==> config.mk <==
export PLATFORM = asap7
export DESIGN_NAME = mc_control_unit
export DESIGN_NICKNAME = d
export VERILOG_FILES = /design/src/rtl/mc_control_unit.sv
export SDC_FILE = /design/constraint.sdc
export NUM_CORES = 1
export LEC_CHECK = 0
export ABC_CLOCK_PERIOD_IN_PS = 441
export BUFFER_PORTS_ARGS = -buffer_cell BUFx2_ASAP7_75t_R
export CORE_UTILIZATION = 54
export CORNER = BC
export CTS_CLUSTER_SIZE = 10
export DETAILED_ROUTE_END_ITERATION = 8
export GPL_ROUTABILITY_DRIVEN = 0
export PLACE_DENSITY_LB_ADDON = 0.2
export SYNTH_ARGS = -nofsm -noshare
export SYNTH_HDL_FRONTEND = slang
export SYNTH_SLANG_ARGS = --single-unit
==> constraint.sdc <==
# times in ps, capacitances in fF
create_clock -name clk -period 441 [get_ports clk]
set_input_delay 88.2 -clock clk [delete_from_list [all_inputs] [get_ports clk]]
set_output_delay 88.2 -clock clk [all_outputs]
set_load 2 [all_outputs]
==> src/rtl/mc_control_unit.sv <==
// Multicycle control FSM for the 32-bit MIPS-subset datapath.
// Moore decode of the state register; only PCLoad in BRANCH follows Zero directly.
module mc_control_unit (
    input  logic       clk,
    input  logic       reset,
    input  logic [5:0] Opcode,
    input  logic [5:0] Funct,
    input  logic       Zero,
    input  logic       Overflow,
    output logic       IorD,
    output logic       MemRead,
    output logic       MemWrite,
    output logic       IRWrite,
    output logic       RegDst,
    output logic       MemtoReg,
    output logic       RegWrite,
    output logic       ALUSrcA,
    output logic [1:0] ALUSrcB,
    output logic [2:0] ALUFunc,
    output logic [1:0] PCSource,
    output logic       PCLoad,
    output logic       Trap,
    output logic [3:0] State
);

    typedef enum logic [3:0] {
        S_FETCH      = 4'd0,
        S_FETCH_WAIT = 4'd1,
        S_DECODE     = 4'd2,
        S_MEM_ADDR   = 4'd3,
        S_MEM_READ   = 4'd4,
        S_MEM_WAIT   = 4'd5,
        S_MEM_WB     = 4'd6,
        S_MEM_WRITE  = 4'd7,
        S_EXECUTE    = 4'd8,
        S_R_WB       = 4'd9,
        S_BRANCH     = 4'd10,
        S_JUMP       = 4'd11,
        S_ADDI_EXEC  = 4'd12,
        S_ADDI_WB    = 4'd13,
        S_TRAP       = 4'd14,
        S_UNUSED     = 4'd15
    } state_t;

    localparam logic [5:0] OP_RTYPE = 6'b000000;
    localparam logic [5:0] OP_LW    = 6'b100011;
    localparam logic [5:0] OP_SW    = 6'b101011;
    localparam logic [5:0] OP_BEQ   = 6'b000100;
    localparam logic [5:0] OP_J     = 6'b000010;
    localparam logic [5:0] OP_ADDI  = 6'b001000;

    localparam logic [5:0] FN_ADD = 6'h20;
    localparam logic [5:0] FN_SUB = 6'h22;
    localparam logic [5:0] FN_AND = 6'h24;
    localparam logic [5:0] FN_XOR = 6'h26;

    localparam logic [2:0] ALU_ADD = 3'b001;
    localparam logic [2:0] ALU_SUB = 3'b010;
    localparam logic [2:0] ALU_AND = 3'b011;
    localparam logic [2:0] ALU_XOR = 3'b110;

    function automatic logic funct_legal(input logic [5:0] f);
        logic ok;
        case (f)
            FN_ADD, FN_SUB, FN_AND, FN_XOR: ok = 1'b1;
            default:                        ok = 1'b0;
        endcase
        return ok;
    endfunction

    function automatic logic [2:0] funct_alu(input logic [5:0] f);
        logic [2:0] sel;
        case (f)
            FN_ADD:  sel = ALU_ADD;
            FN_SUB:  sel = ALU_SUB;
            FN_AND:  sel = ALU_AND;
            FN_XOR:  sel = ALU_XOR;
            default: sel = ALU_ADD;
        endcase
        return sel;
    endfunction

    state_t     state_r;
    state_t     state_next_s;
    logic       is_sw_r;
    logic [2:0] rfunc_r;
    logic       ovf_trap_r;

    logic       iord_s;
    logic       mem_read_s;
    logic       mem_write_s;
    logic       ir_write_s;
    logic       reg_dst_s;
    logic       mem_to_reg_s;
    logic       reg_write_s;
    logic       alu_src_a_s;
    logic [1:0] alu_src_b_s;
    logic [2:0] alu_func_s;
    logic [1:0] pc_source_s;
    logic       pc_load_s;
    logic       trap_s;
    logic [3:0] state_dbg_s;

    // State register; opcode/funct facts are captured once, on the edge leaving DECODE.
    always_ff @(posedge clk) begin
        if (reset) begin
            state_r    <= S_FETCH;
            is_sw_r    <= 1'b0;
            rfunc_r    <= ALU_ADD;
            ovf_trap_r <= 1'b0;
        end else begin
            state_r <= state_next_s;
            if (state_r == S_DECODE) begin
                is_sw_r    <= (Opcode == OP_SW);
                rfunc_r    <= funct_alu(Funct);
                ovf_trap_r <= (Funct == FN_ADD) || (Funct == FN_SUB);
            end else begin
                is_sw_r    <= is_sw_r;
                rfunc_r    <= rfunc_r;
                ovf_trap_r <= ovf_trap_r;
            end
        end
    end

    // Next-state logic.
    always_comb begin
        state_next_s = S_FETCH;
        case (state_r)
            S_FETCH:      state_next_s = S_FETCH_WAIT;
            S_FETCH_WAIT: state_next_s = S_DECODE;
            S_DECODE: begin
                case (Opcode)
                    OP_LW, OP_SW: state_next_s = S_MEM_ADDR;
                    OP_RTYPE:     state_next_s = funct_legal(Funct) ? S_EXECUTE : S_TRAP;
                    OP_BEQ:       state_next_s = S_BRANCH;
                    OP_J:         state_next_s = S_JUMP;
                    OP_ADDI:      state_next_s = S_ADDI_EXEC;
                    default:      state_next_s = S_TRAP;
                endcase
            end
            S_MEM_ADDR:   state_next_s = is_sw_r ? S_MEM_WRITE : S_MEM_READ;
            S_MEM_READ:   state_next_s = S_MEM_WAIT;
            S_MEM_WAIT:   state_next_s = S_MEM_WB;
            S_MEM_WB:     state_next_s = S_FETCH;
            S_MEM_WRITE:  state_next_s = S_FETCH;
            // and/xor never trap, whatever the flag says
            S_EXECUTE:    state_next_s = (Overflow && ovf_trap_r) ? S_TRAP : S_R_WB;
            S_R_WB:       state_next_s = S_FETCH;
            S_BRANCH:     state_next_s = S_FETCH;
            S_JUMP:       state_next_s = S_FETCH;
            S_ADDI_EXEC:  state_next_s = Overflow ? S_TRAP : S_ADDI_WB;
            S_ADDI_WB:    state_next_s = S_FETCH;
            S_TRAP:       state_next_s = S_FETCH;
            default:      state_next_s = S_FETCH;
        endcase
    end

    // Output decode; reset forces everything (including ALUFunc and State) to zero.
    always_comb begin
        iord_s       = 1'b0;
        mem_read_s   = 1'b0;
        mem_write_s  = 1'b0;
        ir_write_s   = 1'b0;
        reg_dst_s    = 1'b0;
        mem_to_reg_s = 1'b0;
        reg_write_s  = 1'b0;
        alu_src_a_s  = 1'b0;
        alu_src_b_s  = 2'b00;
        alu_func_s   = 3'b000;
        pc_source_s  = 2'b00;
        pc_load_s    = 1'b0;
        trap_s       = 1'b0;
        state_dbg_s  = 4'd0;
        if (reset) begin
            state_dbg_s = 4'd0;
        end else begin
            state_dbg_s = state_r;
            alu_func_s  = ALU_ADD;
            case (state_r)
                S_FETCH: begin
                    mem_read_s  = 1'b1;
                    alu_src_b_s = 2'b01;
                    pc_load_s   = 1'b1;
                end
                S_FETCH_WAIT: ir_write_s  = 1'b1;
                S_DECODE:     alu_src_b_s = 2'b11;
                S_MEM_ADDR: begin
                    alu_src_a_s = 1'b1;
                    alu_src_b_s = 2'b10;
                end
                S_MEM_READ: begin
                    iord_s     = 1'b1;
                    mem_read_s = 1'b1;
                end
                // address held on ALUOut while MDR captures
                S_MEM_WAIT:   iord_s = 1'b1;
                S_MEM_WB: begin
                    mem_to_reg_s = 1'b1;
                    reg_write_s  = 1'b1;
                end
                S_MEM_WRITE: begin
                    iord_s      = 1'b1;
                    mem_write_s = 1'b1;
                end
                S_EXECUTE: begin
                    alu_src_a_s = 1'b1;
                    alu_func_s  = rfunc_r;
                end
                S_R_WB: begin
                    reg_dst_s   = 1'b1;
                    reg_write_s = 1'b1;
                end
                S_BRANCH: begin
                    alu_src_a_s = 1'b1;
                    alu_func_s  = ALU_SUB;
                    pc_source_s = 2'b01;
                    pc_load_s   = Zero;
                end
                S_JUMP: begin
                    pc_source_s = 2'b10;
                    pc_load_s   = 1'b1;
                end
                S_ADDI_EXEC: begin
                    alu_src_a_s = 1'b1;
                    alu_src_b_s = 2'b10;
                end
                S_ADDI_WB:    reg_write_s = 1'b1;
                S_TRAP:       trap_s = 1'b1;
                default:      trap_s = 1'b1;
            endcase
        end
    end

    assign IorD     = iord_s;
    assign MemRead  = mem_read_s;
    assign MemWrite = mem_write_s;
    assign IRWrite  = ir_write_s;
    assign RegDst   = reg_dst_s;
    assign MemtoReg = mem_to_reg_s;
    assign RegWrite = reg_write_s;
    assign ALUSrcA  = alu_src_a_s;
    assign ALUSrcB  = alu_src_b_s;
    assign ALUFunc  = alu_func_s;
    assign PCSource = pc_source_s;
    assign PCLoad   = pc_load_s;
    assign Trap     = trap_s;
    assign State    = state_dbg_s;

endmodule

Yosys cells after proc, flatten, opt, wreduce, memory -nomap -nowiden
Cells that the tools add are included.
{"block": "word_totals", "ff_bits": 9, "input_bits": 16, "output_inout_bits": 21, "word_cells": 76}
{"block": "classes", "eq_ne": 22, "n_mux": 37, "reduce_logical": 13}
{"operator": "6-bit == test (second input constant)", "n": 6}
{"operator": "4-bit case mux with 8 select lines", "n": 1}
{"operator": "4-bit == test (second input constant)", "n": 6}
{"operator": "1-bit 2-to-1 mux", "n": 22}
{"operator": "4-bit case mux with 5 select lines", "n": 1}
{"operator": "4-bit by 3-bit == test with 1-bit output (second input constant)", "n": 4}
{"operator": "14-bit OR reduction", "n": 1}
{"operator": "3-bit 2-to-1 mux", "n": 3}
{"operator": "3-bit case mux with 3 select lines", "n": 1}
{"operator": "4-bit by 2-bit == test with 1-bit output (second input constant)", "n": 2}
{"operator": "2-bit 2-to-1 mux", "n": 4}
{"operator": "2-bit OR reduction", "n": 4}
{"operator": "4-bit OR reduction", "n": 2}
{"operator": "6-bit by 2-bit == test with 1-bit output (second input constant)", "n": 1}
{"operator": "6-bit by 3-bit == test with 1-bit output (second input constant)", "n": 1}
{"operator": "6-bit by 4-bit == test with 1-bit output (second input constant)", "n": 1}
{"operator": "6-bit zero test", "n": 1}
{"operator": "2-bit case mux with 3 select lines", "n": 1}
{"operator": "3-bit case mux with 2 select lines", "n": 1}
{"operator": "3-bit OR reduction", "n": 2}
{"operator": "4-bit by 1-bit == test with 1-bit output (second input constant)", "n": 1}
{"operator": "4-bit zero test", "n": 1}
{"operator": "4-bit 2-to-1 mux", "n": 1}
{"operator": "2-bit case mux with 2 select lines", "n": 1}
{"operator": "3 further kinds", "n": 3}

Longest topological paths before layout
Gate-level depths: netlist of the first run.
{"block": "logic_depth", "word_depth": 8, "depth_mapped": 5, "ltp_nobuf": 4}

Least setup slack after synthesis of the first run
OpenSTA, ideal clock, no wires.
{"block": "synth_timing", "path_kind": "input -> output", "from": "input port reset", "to": "output port Trap", "arrival_time_ps": 171.2, "t_required_ps": 352.8, "setup_slack_ps": 181.6, "cell_stages": 4, "path_buffers": 2, "cell_sequence": "BUFx2 > BUFx2 > OR4x1 > INVx1"}
{"block": "synth_between", "elab_chain_len": 1}
{"element": "from (decl)", "line": "5", "text": "input logic reset,"}
{"element": "1-bit 2-to-1 mux", "line": "174", "text": "if (reset) begin"}
{"element": "to (decl)", "line": "22", "text": "output logic Trap,"}
Every way passes these cells.

Worst setup path in the final report of the first run
{"block": "layout_timing", "from": "register state_r[1]", "to": "output port ALUSrcB[1]"}
{"block": "layout_between", "elab_chain_len": 4, "word_cells_on_any_way": 7}
{"element": "from (decl)", "line": "83", "text": "state_t state_r;"}
{"element": "from (signal assigned)", "line": "112", "text": "state_r <= state_next_s;"}
{"element": "4-bit == test / 4-bit by 2-bit == test with 1-bit output (equally long branches)", "line": "179", "text": "case (state_r)"}
{"element": "2-bit OR reduction (no line)"}
{"element": "2-bit case mux with 3 select lines (*)", "line": "179"}
{"element": "2-bit 2-to-1 mux (*)", "line": "174"}
{"element": "to (decl)", "line": "18", "text": "output logic [1:0] ALUSrcB,"}
Every way passes the cells marked *; elsewhere a longest branch is shown, timed or not.

==> flow_summary.json, run 1 <==
{
  "status": "finished, final reports clean",
  "rsz0062_at_grt": "no",
  "antenna_cells": 0,
  "portBuffers": 36,
  "vias": 1144,
  "min_from": "rfunc_r[1]$_SDFFE_PP0P_",
  "r2r-start": "state_r[0]$_SDFF_PP0_",
  "die_w_microns": 6.81,
  "post-route-util_pct": 71.7,
  "netlist_area_sq_um": 12.5,
  "fin_setup_tns_ps": 0,
  "ys_seq_area_share_pct": 21.0,
  "h-tree-depth": 1,
  "total_power_mw": 0.150,
  "postCtsHoldBufs": 0,
  "maxCapViolations": 0,
  "drv_slew": 0,
  "ioPinCount": 37,
  "grt_usage_pct": 7.44,
  "syn_inst": 114,
  "vias_per_cell": 6.36,
  "final_common_cell": "BUFx2",
  "cts_tree": "done",
  "syn_to_final_growth_pct": 25.1,
  "cts_sinks": 9,
  "fin_crit_sh_pct": 67.1,
  "synth.avg_cell_area_sq_um": 0.110,
  "routedWlPerCell_microns": 1.44,
  "nets": 163,
  "first_iter_violations": 43,
  "grt_pass1_wl_microns": 425,
  "cts_root_buf": "BUFx2",
  "layout_min_cycle_time_ps": 296,
  "slew_headroom_pct": 67.1,
  "finClkSkew_ps": 1.51,
  "critPathLaunchType": "flop",
  "yosys_register_bits": 9,
  "drt_wl_total_microns": 260,
  "leakage_nw": 9.58,
  "postCtsSetupRepairBufs": 0,
  "tightest_slew_ps": 105,
  "num_rows": 17,
  "arrival_ps": 208,
  "antenna_left": 0,
  "cp_max_fo": 16,
  "layout_common_cells": "BUFx2, INVx1, AND3x1",
  "core_area_sq_um": 21.8,
  "die-area_sq_um": 46.4,
  "setup.worst_path.start": "state_r[1]$_SDFF_PP0_",
  "cts.clk_slew.worst_paths_ps": 13,
  "final-hold-violation-count": 0,
  "yosys_warnings": 1,
  "p_per_area_mw_per_mm2": 9570,
  "cts_buffers": 3,
  "end_kind": "output pin",
  "grt-ovfl-total": 0,
  "synth_nets": 130,
  "critPathKind": "flop to output pin",
  "irDropWorstVdd_uv": 3730,
  "setup_viol": 0,
  "drive_gt1_share_pct": 45.9,
  "worstPathRequired_ps": 353,
  "start_util_pct": 57.3,
  "grt_max_degree": 17,
  "hold_path.class": "flop to flop",
  "die_y_microns": 6.81,
  "dpl.hpwl_microns": 216,
  "drtPass1Iterations": 4,
  "cts_resized": 0,
  "insertion_delay_ps": 28,
  "clock_path_buffers": 2,
  "grt_pass1_vias": 1109,
  "ys_types": 28,
  "drc_errors": 0,
  "max_freq_ghz": 3.38
}
==> worst max-delay path, cell delays in order, from the launching register on <==
cell,delay (ps)
DFFHQNx1,79
INVx2,23
AND2x2,24
AO22x1,19
AND2x2,14
BUFx2,15
==> logic make-up (layout without fill, tap and decap cells) <==
group	count (synthesis)	after routing	synth area share, %
and+or+nand+nor	53	53	38.6
buffers and inverters	23	55	12.0
DFF	9	9	21.0
AOI/OAI and AO/OA	29	29	28.4
==> metrics by stage <==
stage / setup slack (ps) / hold WS, ps / area (sq um) / cells
2_1_floorplan: 182 / 44.3 / 12.5 / 114
3_3_place_gp: 161 / 45.9 / 15.3 / 176
3_5_place_dp: 160 / 46.0 / 15.3 / 176
4_1_cts: 149 / 46.6 / 15.6 / 180
5_1_grt: 141 / 47.8 / 15.6 / 180
6_report: 145 / 46.5 / 15.6 / 180
==> report_power, final <==
| group | switching, mW | internal (mW) |
|---|---|---|
| Sequential | 0.0166 | 0.0384 |
| Combinational | 0.0346 | 0.0373 |
| Clock | 0.0106 | 0.0120 |
| Total | 0.0619 | 0.0876 |
==> flip-flops by register name, summed over array words and instances (netlist names) <==
signal / cells
is_sw_r: 1
ovf_trap_r: 1
rfunc_r: 3
state_r: 4
==> layout make-up <==
type	count	area [sq um]
multi-input cells	82	8.37
flip-flops and latches	9	2.62
well taps	34	0.991
clock buffers	4	0.292
repair buffers	36	2.62
inverters	15	0.729
fillers	135	6.18
==> final timing paths <==
| path | endpoint | slack [ps] | depth (start not counted) |
|---|---|---|---|
| setup / recovery | ALUSrcB[1] | 145 | 5 |
| hold / removal | rfunc_r[1]$_SDFFE_PP0P_ | 46 | 2 |
| setup reg to reg | rfunc_r[2]$_SDFFE_PP0P_ | 236 | 4 |
| hold reg to reg | rfunc_r[1]$_SDFFE_PP0P_ | 46 | 2 |
==> synth_stat cells, drive strengths merged <==
cell type,instances,area (sq um)
AND4,3,0.321
AO21,6,0.525
AO32,2,0.233
OR3,6,0.525
OA31,2,0.437
OR5,2,0.233
AO22,1,0.131
OA222,1,0.175
NAND2,8,0.700
BUF,8,0.773
OAI21,3,0.350
INV,15,0.729
OR2,3,0.262
OA211,3,0.350
AOI21,6,0.700
AND2,8,0.700
OA21,4,0.408
DFFHQN,9,2.62
AND3,12,1.05
AO211,1,0.233
OR4,4,0.423
NOR2,7,0.612
==> layer usage <==
metal | part of all wire [%] | global-route usage (%) | wire length, microns
M4 | 12 | 3.05 | 31
M5 | 9.6 | 4.78 | 25
M6 | 0 | 0 | 0
M2 | 31 | 13.0 | 80
M3 | 47 | 15.6 | 123
M7 | 0 | 0 | 0
Note: power is estimated with default switching activity, not from simulation.
==> inputs of run 2 (changes only) <==
--- a/config.mk
+++ b/config.mk
@@ -5,9 +5,9 @@
 export SDC_FILE = /design/constraint.sdc
 export NUM_CORES = 1
 export LEC_CHECK = 0
-export ABC_CLOCK_PERIOD_IN_PS = 441
+export ABC_CLOCK_PERIOD_IN_PS = 270
 export BUFFER_PORTS_ARGS = -buffer_cell BUFx2_ASAP7_75t_R
-export CORE_UTILIZATION = 54
+export CORE_UTILIZATION = 45
 export CORNER = BC
 export CTS_CLUSTER_SIZE = 10
 export DETAILED_ROUTE_END_ITERATION = 8
==> constraint.sdc (replaced) <==
# times in ps, capacitances in fF
create_clock -name clk -period 270 [get_ports clk]
set_input_delay 54 -clock clk [delete_from_list [all_inputs] [get_ports clk]]
set_output_delay 54 -clock clk [all_outputs]
set_load 2 [all_outputs]
==> run 2 against run 1 <==
  * Wire length is 1.9% higher
  * Combinational power rose by 86%
  * Global-route usage shrank 0.79 points
  * Setup slack got worse by 110 ps
  * Sequential share of layout area shrank 0.40 points
  * Clock power increased by 63%
  * Clock skew is 0.10 ps lower
  * Die area rose by 14%
  * Sequential cell count is the same
  * Via count is 5.2% lower
  * Largest cell class unchanged
==> flow_summary.json, run 2 (same netlist as run 1, synthesis figures left out) <==
{
  "fin_crit_sh_pct": 88.5,
  "die-area_sq_um": 52.8,
  "final_common_cell": "BUFx2",
  "end_kind": "output pin",
  "dpl_cell_area_sq_um": 15.7,
  "first_iter_violations": 27,
  "critPathLaunchType": "flop",
  "cts_resized": 0,
  "h-tree-depth": 1,
  "seq_area_sq_um": 2.62,
  "cts.clk_slew.worst_paths_ps": 13,
  "hold_ws_ps": 43.2,
  "num_rows": 19,
  "dpl.hpwl_microns": 224,
  "slew_headroom_pct": 74.0,
  "top_register": "state_r",
  "cts_buffers": 3,
  "insertion_delay_ps": 28,
  "setup_viol": 0,
  "hold_path.class": "primary input to flop",
  "drv_slew": 0,
  "vias_per_cell": 5.80,
  "grt_usage_pct": 6.65,
  "status": "finished, final reports clean",
  "top_regs": "state_r: 4 flops, rfunc_r: 3 flops",
  "rsz0062_at_grt": "no",
  "portBuffers": 36,
  "fin_setup_tns_ps": 0,
  "drtPass1Iterations": 2,
  "vias": 1085,
  "irDropWorstVdd_uv": 5200,
  "postCtsHoldBufs": 0,
  "leakage_nw": 9.98,
  "critPathKind": "flop to output pin",
  "worstPathRequired_ps": 216,
  "drc_errors": 0,
  "postCtsSetupRepairBufs": 0,
  "core_area_sq_um": 26.9,
  "routedWlPerCell_microns": 1.42,
  "post-route-util_pct": 59.6,
  "die_w_microns": 7.27,
  "grt_max_degree": 15,
  "largest_reg_flops": 4,
  "cts_sinks": 9,
  "cts_tree": "done",
  "final-hold-violation-count": 0,
  "grt_pass1_wl_microns": 450,
  "grt_pass1_vias": 1093,
  "antenna_left": 0,
  "multi_input_area_sq_um": 8.37,
  "maxCapViolations": 0,
  "die_y_microns": 7.27,
  "tightest_slew_ps": 83.3,
  "grt-ovfl-total": 0,
  "finClkSkew_ps": 1.40,
  "arrival_ps": 185,
  "drt_wl_total_microns": 265,
  "cts_root_buf": "BUFx2",
  "nFillCells": 178,
  "syn_to_final_growth_pct": 28.1,
  "max_freq_ghz": 4.18,
  "clock_path_buffers": 2,
  "design_area_sq_um": 16.0,
  "layout_common_cells": "BUFx2, INVx1, AND3x1",
  "cp_max_fo": 14,
  "ioPinCount": 37,
  "p_per_area_mw_per_mm2": 15500,
  "antenna_cells": 0,
  "layout_min_cycle_time_ps": 239,
  "nets": 166,
  "start_util_pct": 46.5,
  "drive_gt1_share_pct": 47.0
}
[run 2: worst paths after layout]
| kind | from | end | slack (ps) | cells past startpoint |
|---|---|---|---|---|
| hold / removal | Funct[2] | ovf_trap_r$_SDFFE_PP0P_ | 43 | 3 |
| setup reg to reg | state_r[0]$_SDFF_PP0_ | rfunc_r[2]$_SDFFE_PP0P_ | 65 | 4 |
| setup / recovery | state_r[0]$_SDFF_PP0_ | PCLoad | 31 | 4 |
| hold reg to reg | rfunc_r[1]$_SDFFE_PP0P_ | rfunc_r[1]$_SDFFE_PP0P_ | 47 | 2 |
[run 2: final cells by class]
cell class              instances  area share, %
clock buffers                   4           1.82
inverters                      15           4.55
multi-input cells              82           52.3
flip-flops and latches          9           16.4
well taps                      38           6.92
repair buffers                 39           18.0
[run 2: worst max-delay path, cell delays in order, from the launching register on]
cell	delay (ps)
DFFHQNx1	70
INVx1	26
OA211x2	27
OA21x2	17
BUFx2	15
[run 2: stage by stage]
stage / std cells / setup WS, ps / power, mW
3_3_place_gp: 183 / 57.2 / 0.212
2_1_floorplan: 114 / 79.0 / 0.192
6_report: 187 / 31.0 / 0.248
5_1_grt: 187 / 22.4 / 0.258
4_1_cts: 187 / 30.5 / 0.250
3_5_place_dp: 183 / 56.3 / 0.214
[run 2: per-layer routing]
| layer | routed length, microns | GRT usage [%] |
|---|---|---|
| M2 | 98 | 13.0 |
| M3 | 123 | 13.7 |
| M4 | 30 | 2.68 |
| M5 | 14 | 3.07 |
| M6 | 0 | 0 |
| M7 | 0 | 0 |
[run 2: power by group]
| group | switching, mW | total (mW) | internal [mW] |
|---|---|---|---|
| Sequential | 0.0153 | 0.0779 | 0.0626 |
| Clock | 0.0173 | 0.0369 | 0.0196 |
| Combinational | 0.0695 | 0.134 | 0.0640 |
| Total | 0.102 | 0.248 | 0.146 |
